--- config.mk ---
export PLATFORM = ihp-sg13g2
export DESIGN_NAME = lsm_sequencer
export DESIGN_NICKNAME = d
export VERILOG_FILES = /design/src/rtl/lsm_pkg.sv /design/src/rtl/lsb_enc.sv /design/src/rtl/lsm_sequencer.sv
export SDC_FILE = /design/constraint.sdc
export NUM_CORES = 1
export LEC_CHECK = 0
export ABC_AREA = 1
export BUFFER_PORTS_ARGS = -buffer_cell sg13g2_buf_4
export CAP_MARGIN = 20
export CORE_MARGIN = 18
export CORE_UTILIZATION = 55
export DETAILED_ROUTE_END_ITERATION = 8
export GPL_ROUTABILITY_DRIVEN = 0
export HOLD_SLACK_MARGIN = 0.06
export PLACE_DENSITY_LB_ADDON = 0.1
export REMOVE_ABC_BUFFERS = 1
export SYNTH_ARGS = -nofsm -noshare
export SYNTH_HDL_FRONTEND = slang
export SYNTH_SLANG_ARGS = --single-unit
--- constraint.sdc ---
create_clock -name clk -period 1.79 [get_ports clk]
set_input_delay 0.358 -clock clk [delete_from_list [all_inputs] [get_ports clk]]
set_output_delay 0.358 -clock clk [all_outputs]
set_load 0.01 [all_outputs]
--- src/rtl/lsm_pkg.sv ---
// Purpose: shared opcode constants and FSM state type for the LM/SM sequencer.
// Latency: n/a (declarations only).
// Backpressure: n/a.
package lsm_pkg;

    localparam logic [3:0] OP_LM = 4'b0110;
    localparam logic [3:0] OP_SM = 4'b0111;

    typedef enum logic {
        IDLE = 1'b0,
        SEQ  = 1'b1
    } state_t;

    function automatic logic is_lsm(input logic [3:0] op);
        return (op == OP_LM) || (op == OP_SM);
    endfunction

endpackage

--- src/rtl/lsb_enc.sv ---
// Purpose: lowest-set-bit encoder; gives the index, a found flag and a one-hot clear mask.
// Latency: combinational.
// Backpressure: none.
// Ports: vec (input bit vector), index (position of lowest set bit), found (vec != 0),
//        clr (one-hot mask of that bit, all zero when nothing found).
module lsb_enc #(
    parameter int W  = 8,
    parameter int IW = (W > 1) ? $clog2(W) : 1
) (
    input  logic [W-1:0]  vec,
    output logic [IW-1:0] index,
    output logic          found,
    output logic [W-1:0]  clr
);

    // Scan from the top down so the last hit written is the lowest bit.
    always_comb begin
        index = '0;
        found = 1'b0;
        clr   = '0;
        for (int i = W - 1; i >= 0; i--) begin
            if (vec[i]) begin
                index  = IW'(i);
                found  = 1'b1;
                clr    = '0;
                clr[i] = 1'b1;
            end
        end
    end

endmodule

--- src/rtl/lsm_sequencer.sv ---
// Purpose: expands LM/SM into one register-transfer micro-op per list bit (lowest first); other instructions pass through.
// Latency: one cycle from acceptance to first micro-op; a k-bit list issues over k consecutive cycles.
// Backpressure: output register advances only when empty or out_ready; in_ready drops while a list is being walked.
// Ports: clk/reset_n; in_valid/in_ir/in_pc/in_ready from pipe1; flush cancels; out_valid/out_ready plus
//        registered micro-op fields (ir, pc, lsm, load, store, base, reg, offset, first, last, r7_wr) to decode.
module lsm_sequencer
    import lsm_pkg::*;
#(
    parameter int DATA_W = 16,
    parameter int NREG   = 8,
    parameter int REG_AW = $clog2(NREG)
) (
    input  logic              clk,
    input  logic              reset_n,
    input  logic              in_valid,
    input  logic [DATA_W-1:0] in_ir,
    input  logic [DATA_W-1:0] in_pc,
    output logic              in_ready,
    input  logic              flush,
    input  logic              out_ready,
    output logic              out_valid,
    output logic [DATA_W-1:0] out_ir,
    output logic [DATA_W-1:0] out_pc,
    output logic              out_lsm,
    output logic              out_load,
    output logic              out_store,
    output logic [2:0]        out_base,
    output logic [REG_AW-1:0] out_reg,
    output logic [REG_AW-1:0] out_offset,
    output logic              out_first,
    output logic              out_last,
    output logic              out_r7_wr
);

    typedef struct packed {
        logic [DATA_W-1:0] ir;
        logic [DATA_W-1:0] pc;
        logic              lsm;
        logic              load;
        logic              store;
        logic [2:0]        base;
        logic [REG_AW-1:0] rg;
        logic [REG_AW-1:0] offset;
        logic              first;
        logic              last;
        logic              r7_wr;
    } uop_t;

    state_t            state_q, state_d;
    logic [NREG-1:0]   pend_q, pend_d;
    logic              vld_q, vld_d;
    uop_t              uop_q, uop_d;

    logic              adv;
    logic [3:0]        in_op;
    logic [NREG-1:0]   enc_vec;
    logic [REG_AW-1:0] enc_idx;
    logic              enc_found;
    logic [NREG-1:0]   enc_clr;
    logic [NREG-1:0]   rem;

    assign adv   = !vld_q || out_ready;
    assign in_op = in_ir[DATA_W-1 -: 4];
    // reset_n gating keeps pipe1 stalled while the block is held in reset.
    assign in_ready = reset_n && (state_q == IDLE) && adv && !flush;

    // One encoder serves both the first issue (fresh list) and the SEQ walk (pending mask).
    assign enc_vec = (state_q == IDLE) ? in_ir[NREG-1:0] : pend_q;

    lsb_enc #(
        .W  (NREG),
        .IW (REG_AW)
    ) u_lsb_enc (
        .vec   (enc_vec),
        .index (enc_idx),
        .found (enc_found),
        .clr   (enc_clr)
    );

    always_comb begin
        state_d = state_q;
        pend_d  = pend_q;
        vld_d   = vld_q;
        uop_d   = uop_q;
        rem     = enc_vec & ~enc_clr;

        if (flush) begin
            state_d = IDLE;
            pend_d  = '0;
            vld_d   = 1'b0;
            uop_d   = '0;
        end else if (adv) begin
            if (state_q == IDLE) begin
                vld_d = 1'b0;
                uop_d = '0;
                if (in_valid) begin
                    if (!is_lsm(in_op)) begin
                        vld_d       = 1'b1;
                        uop_d.ir    = in_ir;
                        uop_d.pc    = in_pc;
                        uop_d.first = 1'b1;
                        uop_d.last  = 1'b1;
                    end else if (enc_found) begin
                        vld_d        = 1'b1;
                        uop_d.ir     = in_ir;
                        uop_d.pc     = in_pc;
                        uop_d.lsm    = 1'b1;
                        uop_d.load   = (in_op == OP_LM);
                        uop_d.store  = (in_op == OP_SM);
                        uop_d.base   = in_ir[11:9];
                        uop_d.rg     = enc_idx;
                        uop_d.offset = '0;
                        uop_d.first  = 1'b1;
                        uop_d.last   = (rem == '0);
                        uop_d.r7_wr  = (in_op == OP_LM) && (enc_idx == REG_AW'(NREG - 1));
                        pend_d       = rem;
                        state_d      = (rem == '0) ? IDLE : SEQ;
                    end
                    // An empty list retires silently as a NOP: nothing is emitted.
                end
            end else begin
                // ir/pc/base/load/store carry over from the previous micro-op.
                vld_d        = 1'b1;
                uop_d.rg     = enc_idx;
                uop_d.offset = uop_q.offset + REG_AW'(1);
                uop_d.first  = 1'b0;
                uop_d.last   = (rem == '0);
                uop_d.r7_wr  = uop_q.load && (enc_idx == REG_AW'(NREG - 1));
                pend_d       = rem;
                if (rem == '0) begin
                    state_d = IDLE;
                end
            end
        end
    end

    always_ff @(posedge clk or negedge reset_n) begin
        if (!reset_n) begin
            state_q <= IDLE;
            pend_q  <= '0;
            vld_q   <= 1'b0;
            uop_q   <= '0;
        end else begin
            state_q <= state_d;
            pend_q  <= pend_d;
            vld_q   <= vld_d;
            uop_q   <= uop_d;
        end
    end

    assign out_valid  = vld_q;
    assign out_ir     = uop_q.ir;
    assign out_pc     = uop_q.pc;
    assign out_lsm    = uop_q.lsm;
    assign out_load   = uop_q.load;
    assign out_store  = uop_q.store;
    assign out_base   = uop_q.base;
    assign out_reg    = uop_q.rg;
    assign out_offset = uop_q.offset;
    assign out_first  = uop_q.first;
    assign out_last   = uop_q.last;
    assign out_r7_wr  = uop_q.r7_wr;

endmodule

After elaboration in Yosys (flattened, before gate mapping)

Cells that the tools add are included.

Register bits: 57
Input bits: 37
Output and inout bits: 49
Word-level logic and storage cells: 92

Add/subtract/negate cells: 1
Equality and inequality tests: 4
Mux-type cells: 54
Bitwise logic cells: 3
Reductions and logical operators: 16

Operators by type and width:

| kind                                                 | count |
|---|---|
| two-way mux 47 bit                                   | 4 |
| two-way mux 8 bit                                    | 15 |
| two-way mux 38 bit                                   | 1 |
| two-way mux 32 bit                                   | 1 |
| two-way mux 3 bit                                    | 8 |
| two-way mux 1 bit                                    | 22 |
| two-way mux 12 bit                                   | 1 |
| two-way mux 9 bit                                    | 1 |
| nonzero test 3 bit                                   | 3 |
| bitwise AND 8 bit                                    | 1 |
| equality test 4 x 3 -> 1 bit (second input constant) | 2 |
| zero test 8 bit                                      | 1 |
| NOT 8 bit                                            | 1 |
| logical AND 1 bit                                    | 5 |
| AND reduction 4 bit                                  | 1 |
| adder 3 x 1 -> 3 bit (second input constant)         | 1 |
| equality test 3 bit (second input constant)          | 1 |
| zero test 1 bit                                      | 2 |
| logical OR 1 bit                                     | 2 |
| two-way mux 2 bit                                    | 1 |
| != test 2 bit (second input constant)                | 1 |
| AND reduction 2 bit                                  | 1 |
| nonzero test 2 bit                                   | 1 |
| NOT 1 bit                                            | 1 |

Logic depth before layout (Yosys ltp)

Gate-level depths: netlist of the first run.

Depth after elaboration: 19
Gate-level depth with buffers: 13
Gate-level depth less buffers: 12

Cells and area by module

A second synthesis of the first run with hierarchy kept.

Cell total of the unflattened synthesis: 338
Area total of the unflattened synthesis: 5,134.8 µm²

Modules (own cells, without submodules):

| module        | instances | cells an instance | area each (µm²) | sequential area each (µm²) |
|---|---|---|---|---|
| lsm_sequencer | 1         | 308               | 4,898.9         | 2,792.4 |
| lsb_enc       | 1         | 30                | 235.9           | 0.0 |

Worst setup path after synthesis of the first run

Ideal clock, no wire load.

Kind: input -> register
From: input port in_ir[4]
To: register pend_q[4]
Library setup time: 0.128 ns
Arrival: 1.104 ns
Data required time: 1.662 ns
Slack: 0.557 ns
Stages on the path: 9
Cell sequence: inv_1 > o21ai_1 > nor2_2 > nand2_2 > nor2_2 > o21ai_1 > nand2_2 > buf_8 > o21ai_1

Longest elaborated chain between the ends: 14
Elaborated cells on any way between the ends: 21
Those cells by class: 17 x mux; 2 x bitwise; 2 x reduce/logical

RTL lines:

| element                        | line                 | text |
|---|---|---|
| from (decl)                    | lsm_sequencer.sv:16  | `input logic [DATA_W-1:0] in_ir,` |
| two-way mux 8 bit (*)          | lsm_sequencer.sv:68  | `assign enc_vec = (state_q == IDLE) ? in_ir[NREG-1:0] : pend_q;` |
| two-way mux 8 bit (5 in a row) | lsb_enc.sv:22        | `if (vec[i]) begin` |
| NOT 8 bit                      | lsm_sequencer.sv:85  | `rem = enc_vec & ~enc_clr;` |
| bitwise AND 8 bit              | lsm_sequencer.sv:85  |  |
| two-way mux 8 bit              | lsm_sequencer.sv:103 | `end else if (enc_found) begin` |
| two-way mux 8 bit              | lsm_sequencer.sv:97  | `if (!is_lsm(in_op)) begin` |
| two-way mux 8 bit              | lsm_sequencer.sv:96  | `if (in_valid) begin` |
| two-way mux 8 bit              | lsm_sequencer.sv:93  | `if (state_q == IDLE) begin` |
| two-way mux 8 bit              | lsm_sequencer.sv:92  | `end else if (adv) begin` |
| two-way mux 8 bit              | lsm_sequencer.sv:87  | `if (flush) begin` |
| to (signal assigned)           | lsm_sequencer.sv:145 | `pend_q <= pend_d;` |
| to (decl)                      | lsm_sequencer.sv:50  | `logic [NREG-1:0] pend_q, pend_d;` |

Mark *: on every way between the ends. The rest lies on a longest branch, timed or not. The select of a mux whose other input is x is not followed.
A chain may end at the register's enable or synchronous reset.

Final worst setup path of the first run

From: register state_q
To: register uop_q (netlist bit out_pc[0])

Longest elaborated chain between the ends: 15
Elaborated cells on any way between the ends: 17
Those cells by class: 1 x eq/ne; 15 x mux; 1 x reduce/logical

RTL lines:

| element                        | line                 | text |
|---|---|---|
| from (decl)                    | lsm_sequencer.sv:49  | `state_t state_q, state_d;` |
| from (signal assigned)         | lsm_sequencer.sv:144 | `state_q <= state_d;` |
| two-way mux 8 bit              | lsm_sequencer.sv:68  |  |
| two-way mux 1 bit (8 in a row) | lsb_enc.sv:22        |  |
| two-way mux 47 bit             | lsm_sequencer.sv:103 |  |
| two-way mux 32 bit             | lsm_sequencer.sv:97  |  |
| two-way mux 47 bit             | lsm_sequencer.sv:96  |  |
| two-way mux 38 bit             | lsm_sequencer.sv:93  |  |
| two-way mux 47 bit             | lsm_sequencer.sv:92  |  |
| two-way mux 47 bit             | lsm_sequencer.sv:87  |  |
| to (signal assigned)           | lsm_sequencer.sv:147 | `uop_q <= uop_d;` |
| to (decl)                      | lsm_sequencer.sv:52  | `uop_t uop_q, uop_d;` |

Several ways; a longest one is shown, not always the timed one. The select of a mux whose other input is x is not followed.

==> results of run 1 <==
## cell type report
type                       count  area, sq um
sequential                    56         2750
clock buffer                   9          131
fill                         397         2280
multi-input combinational    193         1670
timing repair buffer         118         1480
inverter                      57          328
## final timing paths
check | end | depth (start not counted) | slack (ns) | start
setup / recovery | out_pc[0] | 11 | 0.24 | state_q
hold / removal | out_pc[1] | 3 | 0.29 | in_pc[1]
setup reg to reg | out_pc[0] | 11 | 0.24 | state_q
hold reg to reg | out_offset[2] | 1 | 0.29 | out_offset[2]
max in group asynchronous | out_pc[15] | 3 | 0.91 | reset_n
min in group asynchronous | out_base[1] | 1 | 0.34 | reset_n
## routing by layer
| metal | up-vias | wire length, um | global-route usage, % |
|---|---|---|---|
| Metal1 | 1301 | - | - |
| Metal2 | 1074 | 5360 | 21.3 |
| Metal3 | 39 | 4550 | 12.9 |
| Metal4 | 0 | 178 | 0 |
| Metal5 | - | 0 | 0 |
## kinds of logic after synthesis
kind of cell / count (synthesis) / share of synthesized area [%]
DFF: 56 / 54.9
buffers and inverters: 72 / 11.7
and+or+nand+nor: 125 / 20.9
AOI/OAI and AO/OA: 68 / 12.5
## cell usage after synthesis (2+ instances only)
cell             number
sg13g2_o21ai_1       58
sg13g2_dfrbpq_1      56
sg13g2_inv_1         55
sg13g2_nand2_1       49
sg13g2_nand3_1       42
sg13g2_nor2_1        13
sg13g2_a21oi_1        8
sg13g2_nor2b_1        6
sg13g2_buf_1          5
sg13g2_nand2_2        5
sg13g2_buf_2          4
sg13g2_buf_8          4
sg13g2_nor2_2         3
sg13g2_buf_16         2
sg13g2_nor3_1         2
## repair_timing
item | 4_1_cts | 5_1_grt
hold buffers | 0 | 0
gates resized for setup | 0 | 1
setup endpoints to repair | 0 | 2
## worst min-delay path, stage by stage
cell            delay [ns]
sg13g2_buf_4          0.06
sg13g2_nand3_1        0.04
sg13g2_o21ai_1        0.04
## per-stage QoR
stage	hold WS (ns)	TNS, ns
6_report	0.288	0
5_1_grt	0.268	0
4_1_cts	0.281	0
3_5_place_dp	0.285	0
3_3_place_gp	0.281	0
2_1_floorplan	0.267	-31.69
## report_power, final
group / total, mW / switching (mW) / internal (mW)
registers: 1.80 / 0.0263 / 1.77
logic: 0.285 / 0.151 / 0.135
clock network: 0.439 / 0.253 / 0.186
==> impl_table.tex, run 1 <==
\begin{tabular}{lr}
\hline
Metric & Value \\
\hline
\multicolumn{2}{l}{\textbf{Global routing}} \\
\quad Remaining global-route overflow & 0 \\
\quad Initial antenna violation count & 0 \\
\quad Pin count of the biggest net entering global routing & 9 \\
\quad Aggregate global-route resource usage & 8.28\% \\
\quad First-pass GRT wire length & 16200 um \\
\quad Via count of the first global-routing pass & between 2000 and 3000 \\
\multicolumn{2}{l}{\textbf{Floorplan}} \\
\quad CORE AREA & around 8600 sq um \\
\quad Die Y & 131 um \\
\quad Effective utilization at floorplan & about 58\% \\
\quad Chip width & 131 um \\
\quad Number of top-level pins & 86 \\
\quad Site row count & 24 \\
\quad Die area & about 17000 sq um \\
\quad Tap cell count & 0 \\
\multicolumn{2}{l}{\textbf{Pwr}} \\
\quad Total leakage power & approximately 190 nW \\
\quad VDD IR-drop max & $\sim$3700 uV \\
\quad Power consumption & 2.52 mW \\
\quad Power density normalized to cell area & 397 nW/um\^{}2 \\
\multicolumn{2}{l}{\textbf{Synthesis}} \\
\quad Combined area of all synthesized cells & 5000 sq um \\
\quad Library cells used by synthesis & 24 \\
\quad Sequential fraction of the synthesis area & 54.9\% \\
\quad Flip-flop and latch count after synthesis & 56 \\
\quad Post-Synthesis Mean Instance Area & 15.6 sq um \\
\quad Library cell with the largest summed area after synthesis & sg13g2\_dfrbpq\_1 \\
\quad Cell count after synthesis & 321 \\
\quad Fraction of synthesized cell area taken by the top area cell type & 54.9\% \\
\quad Warnings, synthesis & 1 \\
\quad Primary FF master, synth & sg13g2\_dfrbpq\_1 \\
\quad Leading post-synthesis cells by cell area & sg13g2\_dfrbpq\_1 55\%, sg13g2\_o21ai\_1 11\%, sg13g2\_nand3\_1 7.6\%, sg13g2\_nand2\_1 7.1\%, sg13g2\_inv\_1 6.0\% \\
\multicolumn{2}{l}{\textbf{STA}} \\
\quad Worst-margin pin slew & 0.299 ns \\
\quad Max-fanout violation count & 0 \\
\quad Normalized max-slew margin & 88.1\% \\
\quad Period utilisation layout & 86.4\% \\
\quad Tmin final & 1.55 ns \\
\quad Fin. max-slew vios & 0 \\
\quad Largest clock skew in the final design & about 0.0020 ns \\
\quad RSZ-0062 raised after global routing & no \\
\quad Fin. Hold Viols & 0 \\
\quad Final worst slack & around 0.24 ns \\
\quad Fmax & 0.646 GHz \\
\quad Count of endpoints failing setup in the final report & 0 \\
\multicolumn{2}{l}{\textbf{Setup path}} \\
\quad Path type of the worst setup path & reg2reg \\
\quad Kind of start point of the critical path & flop \\
\quad CP Buf/Inv Count & 3 \\
\quad Slowest stage delay, CP & between 0.2 and 0.3 ns \\
\quad CP most frequent cell & sg13g2\_nand2\_2 \\
\quad CP delay by family, top & simple AND/OR/NAND/NOR gates \\
\quad Cell-by-cell trace of the critical path & buf\_1, o21ai\_1, nor2\_2, nand2\_2, nor2\_2, nand2\_2, nand2\_2, inv\_4, buf\_1, nand3\_1, o21ai\_1 \\
\quad Element type at the critical path end & flop \\
\quad Cell with the biggest individual delay on the critical path & sg13g2\_o21ai\_1 \\
\quad Largest driver fanout on the critical path & 8 \\
\quad Required time at the endpoint of the critical path & about 1.9 ns \\
\quad Data arrival at the endpoint of the critical path & 1.64 ns \\
\multicolumn{2}{l}{\textbf{Route}} \\
\quad Average wire per cell in the routed design & around 23 um \\
\quad Via count of the routed design & 2414 \\
\quad TritonRoute pass-1 iters & 4 \\
\quad DR vias/cell & approximately 5.6 \\
\quad DRT antenna net count & 0 \\
\quad Final wirelength & 10100 um \\
\quad DRT iter0 DRCs & 123 \\
\quad Count of unresolved DRC violations after routing & 0 \\
\multicolumn{2}{l}{\textbf{Clock tree}} \\
\quad Post-CTS setup-driven buffer insertion count & 0 \\
\quad Num Clock Sinks & 56 \\
\quad Clock slew at reported path FFs & 0.05 ns \\
\quad Bufs on Longest Clock Path & 2 \\
\quad TritonCTS clock tree & built \\
\quad Number of buffers inserted during clock tree synthesis & 9 \\
\quad Clock insertion delay at the later pin of the skew report & 0.23 ns \\
\quad CTS Root Buffer Type & sg13g2\_buf\_4 \\
\quad Depth of the CTS H-tree & 3 \\
\multicolumn{2}{l}{\textbf{Placement}} \\
\quad Cell area after placement & 6210 sq um \\
\quad Number of I/O port buffers & 85 \\
\quad Number of instances in the placed design & 424 \\
\quad Detail Placement HPWL & 8240 um \\
\quad Post-Place Setup Slack & 0.208 ns \\
\multicolumn{2}{l}{\textbf{Run}} \\
\quad Max-cap check violation count & 0 \\
\multicolumn{2}{l}{\textbf{Finish}} \\
\quad Fraction of final layout cells with drive strength greater than 1 & 24.7\% \\
\quad Commonest cells after routing, fill and taps aside & 94 x sg13g2\_buf\_4, 58 x sg13g2\_o21ai\_1, 55 x sg13g2\_inv\_1, 55 x sg13g2\_dfrbpq\_1, 49 x sg13g2\_nand2\_1 \\
\quad Post-route cell area & approximately 6300 sq um \\
\quad Layout overhead on the synthesized area & 27.1\% \\
\quad Final layout net count & $\sim$470 \\
\quad Final standard cell count with taps included and fillers excluded & approximately 430 \\
\quad Final core utilization & around three quarters \\
\quad Most common cell after layout, fill and taps aside & sg13g2\_buf\_4 \\
\quad Number of diodes & 0 \\
\multicolumn{2}{l}{\textbf{Worst hold path}} \\
\quad Classification of the worst-slack hold path & in2reg \\
\multicolumn{2}{l}{\textbf{Outcome}} \\
\quad Outcome & finished, final reports clean \\
\hline
\end{tabular}
(Power assumes the default switching activity.)
==> inputs of run 2 (changes only) <==
BUFFER_PORTS_ARGS = -buffer_cell sg13g2_buf_2   (was -buffer_cell sg13g2_buf_4)
RECOVER_POWER = 100   (was not set)
==> run 2 against run 1 <==
Critical path depth stayed put. Maximum frequency is 1.7% lower. Utilization is 6.6 points lower. Combinational power is 17% lower. Clock-buffer cell count stayed put. Routed wire length is 3.3% lower. Cell count is 0.23% lower. Die area stayed put. Global-route usage is 0.28 points lower. Register-to-register slack worse by 0.03 ns. Critical path type unchanged. Critical endpoint is now out_pc[10]. Largest power group unchanged. Highest routed layer unchanged.
==> impl_table.tex, run 2 (synthesized netlist as in run 1, its figures left out) <==
\begin{tabular}{lr}
\hline
Metric & Value \\
\hline
\multicolumn{2}{l}{\textbf{Floorplan}} \\
\quad Number of top-level pins & 86 (unchanged) \\
\quad Effective utilization at floorplan & 57.9\% (unchanged) \\
\quad Tap cell count & 0 (unchanged) \\
\quad Die Y & 131 um (unchanged) \\
\quad CORE AREA & 8620 sq um (unchanged) \\
\quad Die area & 17200 sq um (unchanged) \\
\quad Site row count & 24 (unchanged) \\
\quad Chip width & 131 um (unchanged) \\
\multicolumn{2}{l}{\textbf{Pwr}} \\
\quad Portion of total power attributed to sequential cells & 72.8\% (+1.5 points) \\
\quad Total leakage power & 198 nW (+5.0\%) \\
\quad Total net switching power & 418 uW (-2.9\%) \\
\quad Power density normalized to cell area & 426 nW/um\^{}2 (+7.2\%) \\
\quad Internal & 2.04 mW (-2.3\%) \\
\quad Combinational Power Share & 9.6\% (-1.7 points) \\
\quad Sw Share & 17.0\% (-0.091 points) \\
\quad VDD IR-drop max & 3350 uV (-9.3\%) \\
\quad Clock network fraction of total power & 17.6\% (+0.2 points) \\
\multicolumn{2}{l}{\textbf{STA}} \\
\quad Normalized max-slew margin & 87.6\% (-0.46 points) \\
\quad Setup total negative slack & 0 ns (unchanged) \\
\quad Fin. max-slew vios & 0 (unchanged) \\
\quad Fin. Hold Viols & 0 (unchanged) \\
\quad Max-fanout violation count & 0 (unchanged) \\
\quad Tmin final & 1.57 ns (+0.0270 ns) \\
\quad RSZ-0062 raised after global routing & no \\
\quad Worst-margin pin slew & 0.310 ns (+0.0115 ns) \\
\quad Period utilisation layout & 87.9\% (+1.5 points) \\
\quad Fmax & 0.635 GHz (-1.7\%) \\
\quad Largest clock skew in the final design & 0.00622 ns (+0.00422 ns) \\
\quad Count of endpoints failing setup in the final report & 0 (unchanged) \\
\multicolumn{2}{l}{\textbf{Finish}} \\
\quad Fill cell count & 471 (+19\%) \\
\quad Fraction of final layout cells with drive strength greater than 1 & 12.7\% (-12 points) \\
\quad Most common cell after layout, fill and taps aside & sg13g2\_buf\_1 \\
\quad Final core utilization & 67.0\% (-6.6 points) \\
\quad Final layout net count & 471 (-0.21\%) \\
\quad Layout overhead on the synthesized area & 15.7\% \\
\quad Number of diodes & 0 (unchanged) \\
\quad Final standard cell count with taps included and fillers excluded & 432 (-0.23\%) \\
\quad Storage element area & 2740 sq um (about the same) \\
\quad Area of the multi-input gates & 1660 sq um (-0.44\%) \\
\quad Post-route cell area & 5780 sq um (-8.9\%) \\
\quad Commonest cells after routing, fill and taps aside & 79 x sg13g2\_buf\_1, 58 x sg13g2\_o21ai\_1, 56 x sg13g2\_dfrbpq\_1, 55 x sg13g2\_inv\_1, 51 x sg13g2\_nand2\_1 \\
\multicolumn{2}{l}{\textbf{Outcome}} \\
\quad Outcome & finished, final reports clean \\
\multicolumn{2}{l}{\textbf{Worst hold path}} \\
\quad Launch instance of the worst min-delay path & in\_pc[1] \\
\quad Classification of the worst-slack hold path & in2reg \\
\quad Cell count of the worst hold path & 3 (unchanged) \\
\multicolumn{2}{l}{\textbf{Clock tree}} \\
\quad Number of buffers inserted during clock tree synthesis & 9 (unchanged) \\
\quad Depth of the CTS H-tree & 3 (unchanged) \\
\quad Num Clock Sinks & 56 (unchanged) \\
\quad CTS Root Buffer Type & sg13g2\_buf\_4 \\
\quad TritonCTS clock tree & built \\
\quad Cts hold-fix bufs & 0 (unchanged) \\
\quad Post-CTS setup-driven buffer insertion count & 0 (unchanged) \\
\quad Total of cells resized after clock tree synthesis & 0 (unchanged) \\
\quad Clock insertion delay at the later pin of the skew report & 0.23 ns (about the same) \\
\quad Bufs on Longest Clock Path & 2 (unchanged) \\
\quad Clock slew at reported path FFs & 0.05 ns (about the same) \\
\multicolumn{2}{l}{\textbf{Global routing}} \\
\quad Aggregate global-route resource usage & 8.01\% (-0.28 points) \\
\quad Remaining global-route overflow & 0 (unchanged) \\
\quad Pin count of the biggest net entering global routing & 9 (unchanged) \\
\quad Initial antenna violation count & 0 (unchanged) \\
\quad First-pass GRT wire length & 15400 um (-4.9\%) \\
\quad Via count of the first global-routing pass & 2430 (-3.8\%) \\
\multicolumn{2}{l}{\textbf{Route}} \\
\quad DRT antenna net count & 0 (unchanged) \\
\quad Metal2 routed wirelength after detailed routing & 5140 um (-4.1\%) \\
\quad DRT iter0 DRCs & 145 (+18\%) \\
\quad Average wire per cell in the routed design & 22.6 um (-3.1\%) \\
\quad Detailed-routed wire length on Metal4 & 152 um (-15\%) \\
\quad DR vias/cell & 5.47 (-2.0\%) \\
\quad Final wirelength & 9750 um (-3.3\%) \\
\quad Via count of the routed design & 2361 (-2.2\%) \\
\quad TritonRoute pass-1 iters & 4 (unchanged) \\
\quad Detail Route Metal3 WL & 4460 um (-2.0\%) \\
\quad Count of unresolved DRC violations after routing & 0 (unchanged) \\
\multicolumn{2}{l}{\textbf{Setup path}} \\
\quad Path type of the worst setup path & reg2reg \\
\quad Largest driver fanout on the critical path & 8 (unchanged) \\
\quad Timing startpoint of the critical path & state\_q \\
\quad Data arrival at the endpoint of the critical path & 1.69 ns (+0.05 ns) \\
\quad Cell depth of the worst flop-to-flop path & 11 (unchanged) \\
\quad Required time at the endpoint of the critical path & 1.90 ns (+0.02 ns) \\
\quad Kind of start point of the critical path & flop \\
\quad Reg2reg start & state\_q \\
\quad Element type at the critical path end & flop \\
\multicolumn{2}{l}{\textbf{Placement}} \\
\quad Cell area after placement & 5750 sq um (-7.5\%) \\
\quad Detail Placement HPWL & 8030 um (-2.5\%) \\
\quad Number of instances in the placed design & 423 (-0.24\%) \\
\quad Number of I/O port buffers & 85 (unchanged) \\
\multicolumn{2}{l}{\textbf{Run}} \\
\quad Max-cap check violation count & 0 (unchanged) \\
\hline
\end{tabular}
run 2: changes by cell type in the layout (fill, tap and decap cells not counted):
cell,delta
sg13g2_buf_1,+48
sg13g2_buf_2,+36
sg13g2_buf_4,-85
sg13g2_dfrbpq_1,+1
sg13g2_dfrbpq_2,-1
sg13g2_nand2_1,+2
sg13g2_nand2_2,-2
run 2: power groups by stage:
stage / logic, mW / registers [mW] / clock network [mW]
3_5_place_dp: 0.247 / 1.82 / 0
4_1_cts: 0.250 / 1.79 / 0.449
2_1_floorplan: 0.104 / 1.82 / 0
5_1_grt: 0.267 / 1.79 / 0.488
6_report: 0.236 / 1.79 / 0.433
3_3_place_gp: 0.243 / 1.81 / 0
run 2: area by class of cell:
cell class | instances | area share, %
Sequential cell | 56 | 47.5
Multi-Input combinational cell | 193 | 28.7
Clock buffer | 9 | 2.26
Inverter | 57 | 5.68
Timing Repair Buffer | 117 | 15.9
run 2: final timing paths:
kind                              endpoint  slack, ns
worst max-delay path            out_pc[10]       0.22
worst min-delay path             out_pc[1]       0.29
worst max register to register  out_pc[10]       0.22
worst min register to register   out_store       0.29
max in group asynchronous       out_pc[14]       0.83
min in group asynchronous        out_pc[6]       0.47
run 2: critical path: stages (launching register included):
cell	delay [ns]
sg13g2_dfrbpq_1	0.29
sg13g2_buf_1	0.20
sg13g2_o21ai_1	0.18
sg13g2_nor2_2	0.11
sg13g2_nand2_1	0.10
sg13g2_nor2_2	0.11
sg13g2_nand2_1	0.08
sg13g2_nand2_2	0.07
sg13g2_inv_4	0.05
sg13g2_buf_1	0.13
sg13g2_nand3_1	0.07
sg13g2_o21ai_1	0.06
run 2: metal layers:
metal | vias up | share of wire, % | track usage (%)
Metal5 | - | 0 | 0
Metal4 | 0 | 1.6 | 0
Metal3 | 30 | 46 | 12.5
Metal2 | 1036 | 53 | 20.5
Metal1 | 1295 | - | -
run 2: per-stage QoR:
stage          setup WS, ns  hold slack, ns  total power [mW]
6_report              0.216           0.291              2.46
5_1_grt              0.0540           0.268              2.55
4_1_cts               0.235           0.278              2.49
3_5_place_dp          0.271           0.282              2.06
3_3_place_gp          0.322           0.278              2.06
2_1_floorplan         -1.09           0.267              1.93
==> inputs of run 3 (changes only) <==
CORE_UTILIZATION = 35   (was 55)
==> run 3 against run 2 <==
Cell count did not move. Register-to-register slack worse by 0.03 ns. Sequential power hardly changed. Clock skew fell by 0.00061 ns. First-iteration DRC count decreased by 14%. Combinational power increased by 6%. Highest routed layer unchanged.
==> impl_table.tex, run 3 (synthesized netlist as in run 1, its figures left out) <==
\begin{tabular}{lr}
\hline
Metric & Value \\
\hline
\multicolumn{2}{l}{\textbf{Outcome}} \\
\quad Outcome & finished, final reports clean \\
\multicolumn{2}{l}{\textbf{STA}} \\
\quad Setup total negative slack & 0 ns (unchanged) \\
\quad Tmin final & 1.61 ns (+0.0330 ns) \\
\quad Final worst slack & 0.183 ns (-0.0330 ns) \\
\quad Max-fanout violation count & 0 (unchanged) \\
\quad Final worst hold slack & 0.285 ns (-0.00593 ns) \\
\quad Largest clock skew in the final design & 0.00561 ns (-0.000610 ns) \\
\quad Normalized max-slew margin & 89.1\% (+1.5 points) \\
\quad Fin. Hold Viols & 0 (unchanged) \\
\quad Period utilisation layout & 89.8\% (+1.8 points) \\
\quad Count of endpoints failing setup in the final report & 0 (unchanged) \\
\quad Worst-margin pin slew & 0.272 ns (-0.0382 ns) \\
\quad RSZ-0062 raised after global routing & no \\
\quad Fin. max-slew vios & 0 (unchanged) \\
\quad Fmax & 0.622 GHz (-2.1\%) \\
\multicolumn{2}{l}{\textbf{Route}} \\
\quad Average wire per cell in the routed design & 24.1 um (+6.6\%) \\
\quad DR vias/cell & 5.46 (-0.17\%) \\
\quad Detailed-routed wire length on Metal4 & 126 um (-17\%) \\
\quad TritonRoute pass-1 iters & 4 (unchanged) \\
\quad DRT antenna net count & 0 (unchanged) \\
\quad Highest signal layer in the routed design & Metal4 \\
\quad Final wirelength & 10400 um (+6.6\%) \\
\quad Count of unresolved DRC violations after routing & 0 (unchanged) \\
\quad DRT iter0 DRCs & 124 (-14\%) \\
\quad Detail Route Metal3 WL & 4700 um (+5.5\%) \\
\quad Metal2 routed wirelength after detailed routing & 5570 um (+8.4\%) \\
\quad Via count of the routed design & 2357 (-0.17\%) \\
\multicolumn{2}{l}{\textbf{Clock tree}} \\
\quad Bufs on Longest Clock Path & 2 (unchanged) \\
\quad Post-CTS setup-driven buffer insertion count & 0 (unchanged) \\
\quad Total of cells resized after clock tree synthesis & 0 (unchanged) \\
\quad Num Clock Sinks & 56 (unchanged) \\
\quad Depth of the CTS H-tree & 3 (unchanged) \\
\quad Clock slew at reported path FFs & 0.05 ns (about the same) \\
\quad Clock insertion delay at the later pin of the skew report & 0.24 ns (about the same) \\
\quad CTS Root Buffer Type & sg13g2\_buf\_4 \\
\quad TritonCTS clock tree & built \\
\quad Number of buffers inserted during clock tree synthesis & 9 (unchanged) \\
\quad Cts hold-fix bufs & 0 (unchanged) \\
\multicolumn{2}{l}{\textbf{Pwr}} \\
\quad Portion of total power attributed to sequential cells & 71.9\% (-0.9 points) \\
\quad Total leakage power & 521 nW (+160\%) \\
\quad Combinational Power Share & 10.0\% (+0.4 points) \\
\quad Sw Share & 17.6\% (+0.63 points) \\
\quad Total net switching power & 439 uW (+5.0\%) \\
\quad Power density normalized to cell area & 425 nW/um\^{}2 (-0.10\%) \\
\quad Internal & 2.05 mW (+0.49\%) \\
\quad VDD IR-drop max & 4870 uV (+45\%) \\
\quad Clock network fraction of total power & 18.2\% (+0.6 points) \\
\multicolumn{2}{l}{\textbf{Setup path}} \\
\quad Required time at the endpoint of the critical path & 1.91 ns (about the same) \\
\quad Cell depth of the worst flop-to-flop path & 12 (+1) \\
\quad Largest driver fanout on the critical path & 8 (unchanged) \\
\quad Data arrival at the endpoint of the critical path & 1.73 ns (+0.04 ns) \\
\quad Element type at the critical path end & flop \\
\quad Path type of the worst setup path & reg2reg \\
\quad Kind of start point of the critical path & flop \\
\multicolumn{2}{l}{\textbf{Floorplan}} \\
\quad Site row count & 31 (+29\%) \\
\quad Die Y & 155 um (+18\%) \\
\quad Chip width & 155 um (+18\%) \\
\quad CORE AREA & 13900 sq um (+62\%) \\
\quad Number of top-level pins & 86 (unchanged) \\
\quad Tap cell count & 0 (unchanged) \\
\quad Die area & 24200 sq um (+40\%) \\
\quad Effective utilization at floorplan & 35.8\% (-22 points) \\
\multicolumn{2}{l}{\textbf{Placement}} \\
\quad Number of instances in the placed design & 423 (unchanged) \\
\quad Number of I/O port buffers & 85 (unchanged) \\
\quad Post-Place Setup Slack & 0.201 ns (-0.0702 ns) \\
\quad Detail Placement HPWL & 8300 um (+3.4\%) \\
\multicolumn{2}{l}{\textbf{Worst hold path}} \\
\quad Cell count of the worst hold path & 3 (unchanged) \\
\quad Classification of the worst-slack hold path & in2reg \\
\multicolumn{2}{l}{\textbf{Global routing}} \\
\quad Remaining global-route overflow & 0 (unchanged) \\
\quad Pin count of the biggest net entering global routing & 9 (unchanged) \\
\quad Aggregate global-route resource usage & 5.96\% (-2.0 points) \\
\quad First-pass GRT wire length & 16200 um (+5.0\%) \\
\quad Via count of the first global-routing pass & 2554 (+5.1\%) \\
\quad Initial antenna violation count & 0 (unchanged) \\
\multicolumn{2}{l}{\textbf{Finish}} \\
\quad Most common cell after layout, fill and taps aside & sg13g2\_buf\_1 \\
\quad Final standard cell count with taps included and fillers excluded & 432 (unchanged) \\
\quad Final core utilization & 42.0\% (-25 points) \\
\quad Number of diodes & 0 (unchanged) \\
\quad Fraction of final layout cells with drive strength greater than 1 & 13.9\% (+1.2 points) \\
\quad Layout overhead on the synthesized area & 17.3\% \\
\quad Commonest cells after routing, fill and taps aside & 75 x sg13g2\_buf\_1, 58 x sg13g2\_o21ai\_1, 56 x sg13g2\_inv\_1, 56 x sg13g2\_dfrbpq\_1, 49 x sg13g2\_nand2\_1 \\
\quad Final layout net count & 471 (unchanged) \\
\multicolumn{2}{l}{\textbf{Run}} \\
\quad Max-cap check violation count & 0 (unchanged) \\
\hline
\end{tabular}
[run 3: worst paths after layout]
| check | startpoint | to | slack [ns] |
|---|---|---|---|
| worst min register to register | out_offset[2] | out_offset[2] | 0.29 |
| worst max-delay path | state_q | out_pc[6] | 0.18 |
| min in group asynchronous | reset_n | out_offset[1] | 0.45 |
| max in group asynchronous | reset_n | out_pc[6] | 0.57 |
| worst max register to register | state_q | out_pc[6] | 0.18 |
| worst min-delay path | in_pc[4] | out_pc[4] | 0.29 |
[run 3: area by class of cell]
cell class                 count  area (sq um)
timing repair buffer         117          1000
sequential                    56          2740
multi-input combinational    193          1670
clock buffer                   9           131
fill                         920          8090
inverter                      57           316
[run 3: per-stage QoR]
stage | total power [mW] | instance area [sq um]
final | 2.49 | 5860
after floorplan | 1.93 | 4740
after CTS | 2.53 | 5970
after global routing | 2.59 | 5860
after detailed placement | 2.08 | 5840
after global placement | 2.08 | 5840
[run 3: metal layers]
metal / track usage, % / vias to the layer above
Metal5: 0 / -
Metal4: 0.0952 / 0
Metal3: 9.92 / 25
Metal2: 14.3 / 1033
Metal1: - / 1299
[run 3: power groups by stage]
stage	Clock (mW)	Sequential (mW)	Combinational, mW
2_1_floorplan	0	1.82	0.104
3_3_place_gp	0	1.82	0.265
3_5_place_dp	0	1.82	0.264
4_1_cts	0.477	1.79	0.264
5_1_grt	0.519	1.79	0.281
6_report	0.452	1.79	0.249
[run 3: critical path: stages (launching register included)]
cell,delay [ns]
sg13g2_dfrbpq_1,0.27
sg13g2_inv_1,0.18
sg13g2_nand2_1,0.06
sg13g2_nand2_1,0.14
sg13g2_nor2_2,0.11
sg13g2_nand2_2,0.13
sg13g2_nor2_2,0.14
sg13g2_nand2_2,0.07
sg13g2_nand2_2,0.06
sg13g2_inv_4,0.07
sg13g2_buf_1,0.14
sg13g2_nand3_1,0.06
sg13g2_o21ai_1,0.05
